--- config.mk ---
export PLATFORM = ihp-sg13g2
export DESIGN_NAME = cw_output_arbiter_flat
export DESIGN_NICKNAME = d
export VERILOG_FILES = /design/src/rtl/cw_output_arbiter_if.sv /design/src/rtl/cw_output_arbiter.sv /design/src/flat_wrapper.sv
export SDC_FILE = /design/constraint.sdc
export NUM_CORES = 1
export LEC_CHECK = 0
export ABC_AREA = 1
export ABC_CLOCK_PERIOD_IN_PS = 1050
export BUFFER_PORTS_ARGS = -buffer_cell sg13g2_buf_2
export CORE_AREA = 22 22 245 248
export CTS_BUF_LIST = sg13g2_buf_4 sg13g2_buf_8
export DETAILED_ROUTE_END_ITERATION = 7
export DIE_AREA = 0 0 267 270
export GPL_TIMING_DRIVEN = 0
export PLACE_DENSITY = 0.69
export SYNTH_ARGS = -nofsm -noshare
export SYNTH_HDL_FRONTEND = slang
export SYNTH_SLANG_ARGS = --single-unit
--- constraint.sdc ---
create_clock -name clk -period 1.05 [get_ports clk]
set_input_delay 0.2625 -clock clk [delete_from_list [all_inputs] [get_ports clk]]
set_output_delay 0.2625 -clock clk [all_outputs]
set_load 0.02 [all_outputs]
--- src/rtl/cw_output_arbiter_if.sv ---
// rtl/cw_output_arbiter_if.sv - CW output arbiter requester/downstream bundle
// Requesters and the downstream link sit on the master side; the arbiter is the slave.
interface cw_output_arbiter_if #(
    parameter int DATA_WIDTH = 64
);
    logic                  polarity;
    logic                  req_cw_even;
    logic                  req_cw_odd;
    logic                  req_pe_even;
    logic                  req_pe_odd;
    logic [DATA_WIDTH-1:0] data_cw_even;
    logic [DATA_WIDTH-1:0] data_cw_odd;
    logic [DATA_WIDTH-1:0] data_pe_even;
    logic [DATA_WIDTH-1:0] data_pe_odd;
    logic                  gnt_cw_even;
    logic                  gnt_cw_odd;
    logic                  gnt_pe_even;
    logic                  gnt_pe_odd;
    logic                  cwso;
    logic                  cwro;
    logic [DATA_WIDTH-1:0] cwdo;

    modport master (
        input  polarity, gnt_cw_even, gnt_cw_odd, gnt_pe_even, gnt_pe_odd, cwso, cwdo,
        output req_cw_even, req_cw_odd, req_pe_even, req_pe_odd,
        output data_cw_even, data_cw_odd, data_pe_even, data_pe_odd, cwro
    );

    modport slave (
        output polarity, gnt_cw_even, gnt_cw_odd, gnt_pe_even, gnt_pe_odd, cwso, cwdo,
        input  req_cw_even, req_cw_odd, req_pe_even, req_pe_odd,
        input  data_cw_even, data_cw_odd, data_pe_even, data_pe_odd, cwro
    );
endinterface

--- src/rtl/cw_output_arbiter.sv ---
// rtl/cw_output_arbiter.sv - CW link output arbiter with per-VC round-robin and one-packet buffers
// Index 0 of every per-VC array is the even VC, index 1 the odd VC.
module cw_output_arbiter #(
    parameter int DATA_WIDTH = 64,
    parameter int HOP_MSB    = 55,
    parameter int HOP_LSB    = 48
) (
    input logic                 clk,
    input logic                 rst,
    cw_output_arbiter_if.slave  bus
);
    typedef enum logic [1:0] {
        EMPTY = 2'd0,
        GRANT = 2'd1,
        FULL  = 2'd2
    } state_t;

    state_t                state_q    [2];
    logic                  ptr_pe_q   [2];
    logic                  gnt_cw_q   [2];
    logic                  gnt_pe_q   [2];
    logic [DATA_WIDTH-1:0] buf_q      [2];
    logic                  polarity_q;
    logic                  cwso_q;
    logic [DATA_WIDTH-1:0] cwdo_q;

    logic                  req_cw     [2];
    logic                  req_pe     [2];
    logic [DATA_WIDTH-1:0] data_cw    [2];
    logic [DATA_WIDTH-1:0] data_pe    [2];

    assign req_cw[0]  = bus.req_cw_even;
    assign req_cw[1]  = bus.req_cw_odd;
    assign req_pe[0]  = bus.req_pe_even;
    assign req_pe[1]  = bus.req_pe_odd;
    assign data_cw[0] = bus.data_cw_even;
    assign data_cw[1] = bus.data_cw_odd;
    assign data_pe[0] = bus.data_pe_even;
    assign data_pe[1] = bus.data_pe_odd;

    // Each hop consumed on the CW link halves the hop field; other bits pass untouched.
    function automatic logic [DATA_WIDTH-1:0] hop_shift(input logic [DATA_WIDTH-1:0] d);
        logic [DATA_WIDTH-1:0] r;
        r = d;
        r[HOP_MSB:HOP_LSB] = d[HOP_MSB:HOP_LSB] >> 1;
        return r;
    endfunction

    always_ff @(posedge clk) begin
        if (rst) begin
            polarity_q <= 1'b0;
            cwso_q     <= 1'b0;
            cwdo_q     <= '0;
            for (int v = 0; v < 2; v++) begin
                state_q[v]  <= EMPTY;
                ptr_pe_q[v] <= 1'b0;
                gnt_cw_q[v] <= 1'b0;
                gnt_pe_q[v] <= 1'b0;
                buf_q[v]    <= '0;
            end
        end else begin
            polarity_q <= ~polarity_q;
            cwso_q     <= 1'b0;
            for (int v = 0; v < 2; v++) begin
                case (state_q[v])
                    EMPTY: begin
                        if (req_cw[v] || req_pe[v]) begin
                            state_q[v] <= GRANT;
                            if (req_cw[v] && (!req_pe[v] || !ptr_pe_q[v])) begin
                                gnt_cw_q[v] <= 1'b1;
                                ptr_pe_q[v] <= 1'b1;
                            end else begin
                                gnt_pe_q[v] <= 1'b1;
                                ptr_pe_q[v] <= 1'b0;
                            end
                        end
                    end
                    GRANT: begin
                        buf_q[v]    <= gnt_cw_q[v] ? data_cw[v] : data_pe[v];
                        gnt_cw_q[v] <= 1'b0;
                        gnt_pe_q[v] <= 1'b0;
                        state_q[v]  <= FULL;
                    end
                    FULL: begin
                        // Polarity parity makes the two VCs mutually exclusive on cwso/cwdo.
                        if ((polarity_q == v[0]) && bus.cwro) begin
                            cwso_q     <= 1'b1;
                            cwdo_q     <= hop_shift(buf_q[v]);
                            state_q[v] <= EMPTY;
                        end
                    end
                    default: begin
                        state_q[v] <= EMPTY;
                    end
                endcase
            end
        end
    end

    assign bus.polarity    = polarity_q;
    assign bus.gnt_cw_even = gnt_cw_q[0];
    assign bus.gnt_cw_odd  = gnt_cw_q[1];
    assign bus.gnt_pe_even = gnt_pe_q[0];
    assign bus.gnt_pe_odd  = gnt_pe_q[1];
    assign bus.cwso        = cwso_q;
    assign bus.cwdo        = cwdo_q;
endmodule

--- src/flat_wrapper.sv ---
// flat-port wrapper written by rule: the top's interface ports become plain ports
module cw_output_arbiter_flat 
#(
    parameter int DATA_WIDTH = 64,
    parameter int HOP_MSB    = 55,
    parameter int HOP_LSB    = 48
)
  (clk, rst, bus_polarity, bus_gnt_cw_even, bus_gnt_cw_odd, bus_gnt_pe_even, bus_gnt_pe_odd, bus_cwso, bus_cwdo, bus_req_cw_even, bus_req_cw_odd, bus_req_pe_even, bus_req_pe_odd, bus_data_cw_even, bus_data_cw_odd, bus_data_pe_even, bus_data_pe_odd, bus_cwro);
  cw_output_arbiter_if #(.DATA_WIDTH(DATA_WIDTH)) bus_i ();
  input logic clk;
  input logic rst;
  output wire logic [$bits(bus_i.polarity)-1:0] bus_polarity;
  output wire logic [$bits(bus_i.gnt_cw_even)-1:0] bus_gnt_cw_even;
  output wire logic [$bits(bus_i.gnt_cw_odd)-1:0] bus_gnt_cw_odd;
  output wire logic [$bits(bus_i.gnt_pe_even)-1:0] bus_gnt_pe_even;
  output wire logic [$bits(bus_i.gnt_pe_odd)-1:0] bus_gnt_pe_odd;
  output wire logic [$bits(bus_i.cwso)-1:0] bus_cwso;
  output wire logic [$bits(bus_i.cwdo)-1:0] bus_cwdo;
  input wire logic [$bits(bus_i.req_cw_even)-1:0] bus_req_cw_even;
  input wire logic [$bits(bus_i.req_cw_odd)-1:0] bus_req_cw_odd;
  input wire logic [$bits(bus_i.req_pe_even)-1:0] bus_req_pe_even;
  input wire logic [$bits(bus_i.req_pe_odd)-1:0] bus_req_pe_odd;
  input wire logic [$bits(bus_i.data_cw_even)-1:0] bus_data_cw_even;
  input wire logic [$bits(bus_i.data_cw_odd)-1:0] bus_data_cw_odd;
  input wire logic [$bits(bus_i.data_pe_even)-1:0] bus_data_pe_even;
  input wire logic [$bits(bus_i.data_pe_odd)-1:0] bus_data_pe_odd;
  input wire logic [$bits(bus_i.cwro)-1:0] bus_cwro;
  assign bus_polarity = bus_i.polarity;
  assign bus_gnt_cw_even = bus_i.gnt_cw_even;
  assign bus_gnt_cw_odd = bus_i.gnt_cw_odd;
  assign bus_gnt_pe_even = bus_i.gnt_pe_even;
  assign bus_gnt_pe_odd = bus_i.gnt_pe_odd;
  assign bus_cwso = bus_i.cwso;
  assign bus_cwdo = bus_i.cwdo;
  assign bus_i.req_cw_even = bus_req_cw_even;
  assign bus_i.req_cw_odd = bus_req_cw_odd;
  assign bus_i.req_pe_even = bus_req_pe_even;
  assign bus_i.req_pe_odd = bus_req_pe_odd;
  assign bus_i.data_cw_even = bus_data_cw_even;
  assign bus_i.data_cw_odd = bus_data_cw_odd;
  assign bus_i.data_pe_even = bus_data_pe_even;
  assign bus_i.data_pe_odd = bus_data_pe_odd;
  assign bus_i.cwro = bus_cwro;
  cw_output_arbiter #(.DATA_WIDTH(DATA_WIDTH), .HOP_MSB(HOP_MSB), .HOP_LSB(HOP_LSB)) u_core (.clk(clk), .rst(rst), .bus(bus_i));
endmodule
==> results of run 1 <==
[worst register-to-register path: cells and delay by family (launching register included)]
kind	cells	stage delay, ns
simple gates	3	0.21
flops	1	0.20
buf+inv	7	0.48
compound gates	1	0.10
[cell usage in the layout (no fill, tap or decap), drive strengths merged]
| cell | count |
|---|---|
| nor2b | 2 |
| a21oi | 6 |
| o21ai | 129 |
| tiehi | 202 |
| a22oi | 1 |
| and3 | 1 |
| nand2b | 3 |
| nor3 | 3 |
| inv | 206 |
| nand4 | 2 |
| nor2 | 132 |
| nand3 | 191 |
| nand2 | 643 |
| buf | 632 |
| dfrbpq | 202 |
[logic make-up after synthesis]
family / count (synthesis) / synth area share [%]
buffers and inverters: 315 / 12.8
other: 1 / 0.0330
AO/OA/AOI/OAI: 136 / 5.64
flip-flops: 202 / 44.9
AND/OR/NAND/NOR: 977 / 36.6
[per-stage QoR]
step	utilization, %	total power (W)
after floorplan	-	0.0135
after global placement	53.2	0.0147
after detailed placement	54.9	0.0149
after CTS	61.4	0.0200
after global routing	64.3	0.0212
final	64.3	0.0205
[metal layers]
layer / part of all wire, % / vias up / track usage (%)
Metal3: 43 / 251 / 17.1
Metal4: 2.7 / 2 / 0.0724
Metal2: 54 / 5427 / 27.9
Metal5: 0.027 / - / 0
Metal1: - / 6411 / -
[flip-flops by register name, indices dropped and copies added, names as in the netlist]
name / flops
u_core.buf_q: 126
u_core.bus.cwdo: 64
u_core.bus.cwso: 1
u_core.bus.polarity: 1
u_core.gnt_cw_q: 2
u_core.gnt_pe_q: 2
u_core.ptr_pe_q: 2
u_core.state_q: 4
[worst min path at each step]
stage | end | slack [ns] | depth (start not counted)
after detailed placement | u_core.gnt_pe_q[0]$_SDFFCE_PN0P_ | 0.28 | 2
final | u_core.state_q[0][1]$_SDFFCE_PP0P_ | 0.13 | 2
after floorplan | u_core.buf_q[0][50]$_SDFFCE_PN0P_ | 0.27 | 2
after global placement | u_core.bus.cwdo[55]$_SDFF_PP0_ | 0.27 | 1
after CTS | u_core.state_q[0][1]$_SDFFCE_PP0P_ | 0.11 | 2
after global routing | u_core.state_q[0][1]$_SDFFCE_PP0P_ | 0.10 | 2
[power breakdown]
| part | total [W] | internal, W | switching (W) |
|---|---|---|---|
| Combinational | 0.00454 | 0.00231 | 0.00223 |
| Clock | 0.00438 | 0.00233 | 0.00204 |
| Sequential | 0.0116 | 0.0113 | 0.000236 |
| Total | 0.0205 | 0.0160 | 0.00451 |
[layout make-up]
class	count	area [µm²]	area share [%]
Tie cell	202	1470	4.59
Sequential cell	202	9910	31.0
Buffer	104	2190	6.85
Multi-Input combinational cell	1113	9570	29.9
Timing Repair Buffer	495	6860	21.5
Clock inverter	1	18.1	0.0568
Inverter	205	1170	3.66
Clock buffer	33	778	2.44
[timing repair]
| action | CTS | global route |
|---|---|---|
| setup buffers | 35 | 23 |
| resized for setup | 314 | 165 |
| endpoints found under the hold margin | 0 | 0 |
| endpoints found under the setup margin | 195 | 189 |
| pin swaps | 115 | 66 |
==> metrics.yaml, run 1 <==
synthesis:
  synth.cell_area_um2: 22000
  synth_top_cell_area_share_pct: 44.9
  ys.flop_type: "dfrbpq_1"
  synth.area.top_cells: "dfrbpq_1 (45%), nand2_1 (19%), nand3_1 (7.9%), nor2_2 (5.3%), o21ai_1 (5.3%)"
  ys_seq_area_share_pct: 44.9
  synthesis.instances: 1631
  synth_common_cells: "nand2_1 (591), dfrbpq_1 (202), inv_1 (198)"
  synth_cell_types: 26
  synth_most_common_cell: "nand2_1"
  syn_area_per_cell_um2: 13.5
  synth_seq_cells: 202
  yosysWarnings: 1
  yosysTopAreaCell: "dfrbpq_1"
global_route:
  antenna_found_initial: 0
  grt_pass1_vias: 12200
  grt_start_max_net_pins: 9
  grt.total_usage_pct: 11.0
  grt-ovfl-total: 0
  grt_pass1_wl_mm: 90.3
setup_path:
  r2r_setup_slack_ns: -0.08
  crit_chain: "inv_4, nand2_2, a21oi_2, buf_8, buf_16, buf_16, buf_8, buf_16, buf_16, nand3_1, nand2_1"
  start_kind: "flop"
  cp.arrival_ns: 1.28
  crit_family: "buffers and inverters"
  reg2reg_to: "u_core.buf_q[0][58]$_SDFFCE_PN0P_"
  crit_path_frequent_cell: "buf_16"
  startpoint: "u_core.state_q[1][1]$_DFFE_PP_"
  end_kind: "flop"
  critPathMaxFanout: 8
  cp.depth: 11
  critical_path.max_stage_delay_ns: 0.20
  path_class: "reg -> reg"
  critPathSlowestCell: "dfrbpq_2"
  r2r_cells: 11
  critical_path.endpoint: "u_core.buf_q[0][58]$_SDFFCE_PN0P_"
  critPathBufInv: 7
  required_ns: 1.20
  timing.rr.start: "u_core.state_q[1][1]$_DFFE_PP_"
timing:
  drv_slew: 0
  fmax_mhz: 887
  tightest_slew_ns: 0.288
  finalCritPeriodShare_pct: 107
  drv_fanout: 0
  relSlewSlack_pct: 88.5
  hold_violations: 0
  rsz0062_at_grt: "true"
  setup_viol: 105
  skew_ns: 0.0102
  timing.final.ws_setup_ns: -0.0772
  finalSetupTns_ns: -3.17
  hold_slack_ns: 0.132
  period_minus_slack_ns: 1.13
routing:
  drtAntennaViolNets: 0
  avgRoutedWirePerCell_um: 26.6
  drc: 0
  vias: 12100
  firstDrtPassIters: 4
  dr_wl_metal4_mm: 1.67
  wl_metal3_mm: 26.8
  totalWireLength_mm: 62.6
  wirelength_metal2_mm: 34.1
  avgViaCountPerCell: 5.13
  drtIter0Drc: 693
clock_network:
  cts_made_buffers: 31
  root_buffer: "buf_8"
  clock_path_buffers: 3
  cts_tree: "done"
  path_clk_slew_ns: 0.04
  postCtsHoldBufs: 0
  htree_levels: 2
  clock_latency_ns: 0.28
  cts_sinks: 202
floorplan:
  die-height_um: 270
  dieArea_um2: 72100
  start_util_pct: 44.3
  row_count: 59
  die_x_um: 267
  ios: 333
  num_tap_cells: 0
  fp.coreArea_um2: 49700
cells_and_area:
  syn_to_final_growth_pct: 45.1
  nFillCells: 2622
  fin_nets: 2617
  num_antenna_cells: 0
  layout-drive-gt1-share_pct: 36.1
  finalNonFillerCells: 2355
  design_area_um2: 32000
pwr:
  peakVddDrop_mv: 12.3
  p_leak_nw: 1370
  powerDensity_nw_per_um2: 641
hold_path:
  holdCritPathClass: "in -> reg"
  min_from: "rst"
outcome:
  violations: "negative setup slack"
  status: "finished, violations left"
job:
  maxCapViolations: 0
placed_design:
  gp_congestion: 0.602
  dp.final_hpwl_mm: 50.1
  place_area_um2: 27300
  dp_cells: 2271
  port_buffers: 327
  preCtsSetupSlack_ns: -1.12
No activity file was read; power rests on OpenSTA's default activity.
==> run 2, diff against run 1 <==
--- a/config.mk
+++ b/config.mk
@@ -8,12 +8,13 @@
 export ABC_AREA = 1
 export ABC_CLOCK_PERIOD_IN_PS = 1050
 export BUFFER_PORTS_ARGS = -buffer_cell sg13g2_buf_2
-export CORE_AREA = 22 22 245 248
+export CORE_AREA = 22 22 271 224
 export CTS_BUF_LIST = sg13g2_buf_4 sg13g2_buf_8
 export DETAILED_ROUTE_END_ITERATION = 7
-export DIE_AREA = 0 0 267 270
+export DIE_AREA = 0 0 293 246
 export GPL_TIMING_DRIVEN = 0
 export PLACE_DENSITY = 0.69
 export SYNTH_ARGS = -nofsm -noshare
 export SYNTH_HDL_FRONTEND = slang
 export SYNTH_SLANG_ARGS = --single-unit
+export TNS_END_PERCENT = 30
==> run 2 against run 1 <==
  * The run still ends with negative setup slack unresolved
  * Worst setup slack lost 0.023 ns
  * Via count fell by 0.81%
  * Flip-flop and latch count stayed put
==> metrics.yaml, run 2 (same netlist as run 1, synthesis figures left out) <==
outcome:
  status: "finished, violations left"
  violations: "negative setup slack"
setup_path:
  r2r_cells: 10  # -1
  timing.rr.start: "u_core.state_q[0][1]$_SDFFCE_PP0P_"
  cp.arrival_ns: 1.30  # +0.02 ns
  start_kind: "flop"
  critPathBufInv: 6  # -1
  r2r_setup_slack_ns: -0.1  # -0.02 ns
  path_class: "reg -> reg"
  critical_path.max_stage_delay_ns: 0.19  # about the same
  crit_path_frequent_cell: "buf_16"
  reg2reg_to: "u_core.buf_q[0][62]$_SDFFCE_PN0P_"
  critPathMaxFanout: 8  # unchanged
  critPathSlowestCell: "dfrbpq_2"
  required_ns: 1.20  # about the same
  crit_family: "buffers and inverters"
  crit_chain: "nand2b_2, a21oi_2, buf_8, buf_16, buf_16, buf_16, buf_16, buf_16, nand3_1, nand2_1"
  end_kind: "flop"
cells_and_area:
  largest_reg_flops: 126  # unchanged
  mostFrequentLayoutCells: "nand2_1 (581), buf_2 (373), tiehi (202)"
  syn_to_final_growth_pct: 43.4
  layout-drive-gt1-share_pct: 33.2  # -3.0 points
  final_util_pct: 63.4  # -0.96 points
  max_flop_register: "u_core.buf_q"
  nFillCells: 2600  # -0.84%
  layout_commonest_cell: "nand2_1"
  finalNonFillerCells: 2357  # +0.085%
  num_antenna_cells: 0  # unchanged
  fin_nets: 2617  # unchanged
  design_area_um2: 31600  # -1.2%
clock_network:
  cts_sinks: 202  # unchanged
  htree_levels: 2  # unchanged
  path_clk_slew_ns: 0.03  # about the same
  cts_made_buffers: 31  # unchanged
  root_buffer: "buf_8"
  cts_tree: "done"
  clock_latency_ns: 0.27  # about the same
  clock_path_buffers: 3  # unchanged
hold_path:
  whs_path_depth: 2  # unchanged
  min_from: "rst"
  min_to: "u_core.state_q[0][1]$_SDFFCE_PP0P_"
  holdCritPathClass: "in -> reg"
placed_design:
  port_buffers: 327  # unchanged
  place_area_um2: 27300  # unchanged
  dp_cells: 2271  # unchanged
  dp.final_hpwl_mm: 49.7  # -0.84%
  gp_congestion: 0.600  # -0.23%
  preCtsSetupSlack_ns: -1.21  # -0.0893 ns
routing:
  avgRoutedWirePerCell_um: 25.9  # -2.4%
  avgViaCountPerCell: 5.09  # -0.89%
  drtAntennaViolNets: 0  # unchanged
  wl_metal3_mm: 27.7  # +3.4%
  wirelength_metal2_mm: 32.0  # -6.0%
  drtIter0Drc: 623  # -10%
  drc: 0  # unchanged
  firstDrtPassIters: 4  # unchanged
  highest_layer: "Metal4"
  vias: 12000  # -0.81%
  dr_wl_metal4_mm: 1.38  # -18%
  totalWireLength_mm: 61.1  # -2.3%
floorplan:
  start_util_pct: 44.2  # -0.13 points
  row_count: 53  # -10%
  dieArea_um2: 72100  # about the same
  ios: 333  # unchanged
  num_tap_cells: 0  # unchanged
  die-height_um: 246  # -8.9%
  fp.coreArea_um2: 49800  # +0.28%
  die_x_um: 293  # +9.7%
timing:
  period_minus_slack_ns: 1.15  # +0.0227 ns
  finalCritPeriodShare_pct: 110  # +2.2 points
  hold_violations: 0  # unchanged
  skew_ns: 0.00961  # -0.000634 ns
  relSlewSlack_pct: 89.7  # +1.2 points
  drv_slew: 0  # unchanged
  setup_viol: 133  # +27%
  drv_fanout: 0  # unchanged
  tightest_slew_ns: 0.258  # -0.0299 ns
  timing.final.ws_setup_ns: -0.0998  # -0.0227 ns
  rsz0062_at_grt: "true"
  fmax_mhz: 870  # -2.0%
global_route:
  grt_pass1_wl_mm: 89.8  # -0.49%
  grt_pass1_vias: 12200  # +0.54%
  antenna_found_initial: 0  # unchanged
  grt-ovfl-total: 0  # unchanged
  grt_start_max_net_pins: 9  # unchanged
  grt.total_usage_pct: 10.8  # -0.14 points
pwr:
  peakVddDrop_mv: 21.4  # +74%
  powerDensity_nw_per_um2: 645  # +0.73%
  p_leak_nw: 1400  # +2.5%
  total_power_w: 0.0204  # -0.48%
job:
  maxCapViolations: 0  # unchanged
-- run 2: worst max path at each step --
stage / start / endpoint / slack (ns) / cells after the start
finish: u_core.state_q[0][1]$_SDFFCE_PP0P_ / u_core.buf_q[0][62]$_SDFFCE_PN0P_ / -0.1 / 10
global route: u_core.state_q[0][1]$_SDFFCE_PP0P_ / u_core.buf_q[0][93]$_SDFFCE_PN0P_ / -0.16 / 10
CTS: u_core.state_q[0][1]$_SDFFCE_PP0P_ / u_core.buf_q[0][93]$_SDFFCE_PN0P_ / -0.14 / 10
detailed placement: bus_cwro / u_core.bus.cwdo[16]$_SDFF_PP0_ / -1.21 / 13
global placement: bus_cwro / u_core.bus.cwdo[16]$_SDFF_PP0_ / -0.13 / 10
floorplan: u_core.bus.polarity$_SDFF_PP0_ / u_core.bus.cwdo[0]$_SDFF_PP0_ / 0.12 / 9
-- run 2: where the power goes --
part	internal, W	switching, W	total [W]
Sequential	0.0113	0.000229	0.0115
Clock	0.00233	0.00200	0.00433
Combinational	0.00230	0.00219	0.00449
Total	0.0159	0.00442	0.0204
-- run 2: final cells by class --
cell class / instances / area, µm² / area share (%)
buffer: 108 / 2450 / 7.78
tie: 202 / 1470 / 4.64
clock buffer: 33 / 778 / 2.47
multi-input combinational: 1113 / 9350 / 29.6
inverter: 205 / 1170 / 3.70
sequential: 202 / 9910 / 31.4
clock inverter: 3 / 21.8 / 0.0690
timing repair buffer: 491 / 6420 / 20.3
-- run 2: per-layer routing --
metal	GRT usage (%)	up-vias
Metal1	-	6433
Metal2	26.1	5358
Metal3	17.9	202
Metal4	0.113	0
Metal5	0	-
-- run 2: what timing repair did --
item	in CTS	in global routing
cloned	0	0
hold buffers	0	0
pin swaps	114	70
setup endpoints to repair	195	191
setup buffers	37	17
gates resized for setup	324	83
-- run 2: per-stage QoR --
step           TNS, ns  hold slack (ns)
2_1_floorplan        0            0.269
3_3_place_gp     -5.27            0.275
3_5_place_dp   -185.00            0.278
4_1_cts          -6.11            0.108
5_1_grt         -15.01            0.107
6_report         -4.34            0.124
==> run 3, diff against run 2 <==
--- a/config.mk
+++ b/config.mk
@@ -6,14 +6,14 @@
 export NUM_CORES = 1
 export LEC_CHECK = 0
 export ABC_AREA = 1
-export ABC_CLOCK_PERIOD_IN_PS = 1050
+export ABC_CLOCK_PERIOD_IN_PS = 950
 export BUFFER_PORTS_ARGS = -buffer_cell sg13g2_buf_2
 export CORE_AREA = 22 22 271 224
 export CTS_BUF_LIST = sg13g2_buf_4 sg13g2_buf_8
 export DETAILED_ROUTE_END_ITERATION = 7
 export DIE_AREA = 0 0 293 246
 export GPL_TIMING_DRIVEN = 0
-export PLACE_DENSITY = 0.69
+export PLACE_DENSITY = 0.72
 export SYNTH_ARGS = -nofsm -noshare
 export SYNTH_HDL_FRONTEND = slang
 export SYNTH_SLANG_ARGS = --single-unit
==> constraint.sdc (replaced) <==
create_clock -name clk -period 0.95 [get_ports clk]
set_input_delay 0.2375 -clock clk [delete_from_list [all_inputs] [get_ports clk]]
set_output_delay 0.2375 -clock clk [all_outputs]
set_load 0.02 [all_outputs]
==> run 3 against run 2 <==
  * The run still ends with negative setup slack unresolved
  * Largest power group unchanged
  * Non-clock buffer count increased by 3
  * Register-to-register slack got worse by 0.09 ns
  * Largest cell class unchanged
  * Highest routed layer is now Metal5
  * Final cell count about the same
  * Critical path type unchanged
  * Flip-flop and latch count unchanged
  * Design area increased by 1.8%
  * Routed wire length increased by 4.8%
  * Critical endpoint unchanged
==> metrics.yaml, run 3 (same netlist as run 1, synthesis figures left out) <==
cells_and_area:
  finalNonFillerCells: 2359  # +0.085%
  max_flop_register: "u_core.buf_q"
  syn_to_final_growth_pct: 45.9
  mostFrequentLayoutCells: "nand2_1 (552), buf_2 (373), tiehi (202)"
  layout-drive-gt1-share_pct: 34.6  # +1.4 points
  num_antenna_cells: 0  # unchanged
  design_area_um2: 32100  # +1.8%
  largest_reg_flops: 126  # unchanged
  layout_commonest_cell: "nand2_1"
  fin_nets: 2620  # +0.11%
setup_path:
  critPathSlowestCell: "dfrbpq_2"
  path_class: "reg -> reg"
  r2r_cells: 10  # unchanged
  start_kind: "flop"
  end_kind: "flop"
  reg2reg_to: "u_core.buf_q[0][62]$_SDFFCE_PN0P_"
  crit_chain: "nand2b_2, a21oi_2, buf_8, buf_16, buf_16, buf_2, buf_8, buf_16, nand3_1, nand2_1"
  crit_family: "buffers and inverters"
  critPathBufInv: 6  # unchanged
  critical_path.max_stage_delay_ns: 0.19  # about the same
  critPathMaxFanout: 8  # unchanged
  startpoint: "u_core.state_q[0][1]$_SDFFCE_PP0P_"
  critical_path.endpoint: "u_core.buf_q[0][62]$_SDFFCE_PN0P_"
  cp.depth: 10  # unchanged
  r2r_setup_slack_ns: -0.19  # -0.09 ns
  cp.arrival_ns: 1.29  # about the same
  required_ns: 1.10  # -0.10 ns
  timing.rr.start: "u_core.state_q[0][1]$_SDFFCE_PP0P_"
  crit_path_frequent_cell: "buf_16"
placed_design:
  dp_cells: 2269  # -0.088%
  gp_congestion: 0.598  # -0.38%
  dp.final_hpwl_mm: 50.8  # +2.2%
  port_buffers: 327  # unchanged
  place_area_um2: 27200  # about the same
hold_path:
  min_from: "rst"
  holdCritPathClass: "in -> reg"
timing:
  hold_violations: 0  # unchanged
  setup_viol: 191  # +44%
  skew_ns: 0.0127  # +0.00313 ns
  hold_slack_ns: 0.0998  # -0.0244 ns
  finalCritPeriodShare_pct: 120  # +10 points
  period_minus_slack_ns: 1.14  # -0.0132 ns
  relSlewSlack_pct: 88.9  # -0.78 points
  fmax_mhz: 880  # +1.2%
  drv_slew: 0  # unchanged
  drv_fanout: 0  # unchanged
  rsz0062_at_grt: "true"
  tightest_slew_ns: 0.278  # +0.0195 ns
  timing.final.ws_setup_ns: -0.187  # -0.0868 ns
clock_network:
  cts_tree: "done"
  path_clk_slew_ns: 0.03  # about the same
  clock_path_buffers: 3  # unchanged
  cts_sinks: 202  # unchanged
  clock_latency_ns: 0.27  # about the same
  root_buffer: "buf_8"
  htree_levels: 2  # unchanged
  cts_made_buffers: 31  # unchanged
  postCtsHoldBufs: 0  # unchanged
routing:
  dr_wl_metal4_mm: 2.10  # +52%
  avgViaCountPerCell: 5.20  # +2.3%
  totalWireLength_mm: 64.1  # +4.8%
  wirelength_metal2_mm: 32.9  # +2.7%
  avgRoutedWirePerCell_um: 27.2  # +4.7%
  firstDrtPassIters: 5  # +1
  drtIter0Drc: 642  # +3.0%
  drc: 0  # unchanged
  drtAntennaViolNets: 0  # unchanged
  wl_metal3_mm: 29.1  # +4.8%
  vias: 12300  # +2.4%
floorplan:
  dieArea_um2: 72100  # unchanged
  start_util_pct: 44.2  # unchanged
  fp.coreArea_um2: 49800  # unchanged
  die_x_um: 293  # unchanged
  ios: 333  # unchanged
  die-height_um: 246  # unchanged
  row_count: 53  # unchanged
  num_tap_cells: 0  # unchanged
outcome:
  violations: "negative setup slack"
  status: "finished, violations left"
global_route:
  grt_pass1_vias: 12300  # +0.74%
  antenna_found_initial: 0  # unchanged
  grt_pass1_wl_mm: 91.3  # +1.6%
  grt_start_max_net_pins: 11  # +2
  grt.total_usage_pct: 11.1  # +0.26 points
  grt-ovfl-total: 0  # unchanged
pwr:
  peakVddDrop_mv: 24.0  # +12%
  p_leak_nw: 1390  # -1.2%
  powerDensity_nw_per_um2: 709  # +9.8%
  total_power_w: 0.0228  # +12%
job:
  maxCapViolations: 0  # unchanged
[run 3: cell count changes in the layout (fill, tap and decap cells not counted)]
cell      before  now
dfrbpq_1     195  196
buf_16        56   70
nand2_2       62   91
buf_4         41   36
nand2_1      581  552
dfrbpq_2       7    6
buf_8        120  117
inv_4          3    4
buf_1         42   39
inv_8          3    2
inv_1        200  199
[run 3: routing by layer]
metal / track usage [%] / part of all wire (%) / up-vias
Metal1: - / - / 6436
Metal2: 26.3 / 51 / 5542
Metal3: 18.6 / 45 / 291
Metal4: 0.219 / 3.3 / 6
Metal5: 0 / 0.041 / -
[run 3: area by class of cell]
class	count	area, µm²
fillers	2548	17700
tie cells	202	1470
clock inverters	2	16.3
inverters	205	1160
clock buffers	33	778
plain buffers	104	2460
flip-flops and latches	202	9910
multi-input cells	1113	9450
repair buffers	498	6890
[run 3: power breakdown]
part	switching (W)	internal (W)
Combinational	0.00254	0.00267
Sequential	0.000267	0.0125
Clock	0.00221	0.00257
Total	0.00501	0.0178
[run 3: metrics by stage]
step	setup TNS [ns]	util [%]	setup slack [ns]
detailed placement	-202.23	54.7	-1.30
global route	-34.07	64.5	-0.265
finish	-21.42	64.5	-0.187
CTS	-22.25	62.2	-0.240
floorplan	0	-	0.0167
global placement	-18.85	53.1	-0.159
[run 3: worst reg2reg max path: cells and delay by family, from the launching register on]
family                 cells  stage delay [ns]
buffers and inverters      6             0.46
AND/OR/NAND/NOR            3             0.27
flip-flops                 1             0.19
AO/OA/AOI/OAI              1             0.09
[run 3: how the worst min path moves through the flow]
stage	endpoint	slack (ns)	cells after the start
final	u_core.state_q[0][1]$_SDFFCE_PP0P_	0.1	2
after global routing	u_core.state_q[0][1]$_SDFFCE_PP0P_	0.07	2
after CTS	u_core.state_q[0][1]$_SDFFCE_PP0P_	0.08	2
after detailed placement	u_core.bus.cwdo[55]$_SDFF_PP0_	0.28	1
after global placement	u_core.bus.cwdo[55]$_SDFF_PP0_	0.28	1
after floorplan	u_core.buf_q[0][50]$_SDFFCE_PN0P_	0.27	2
[run 3: timing repair]
item                                    in CTS  in global routing
gates resized for setup                    376                101
pin swaps                                  141                 68
endpoints found under the setup margin     196                196
setup buffers                               30                 29
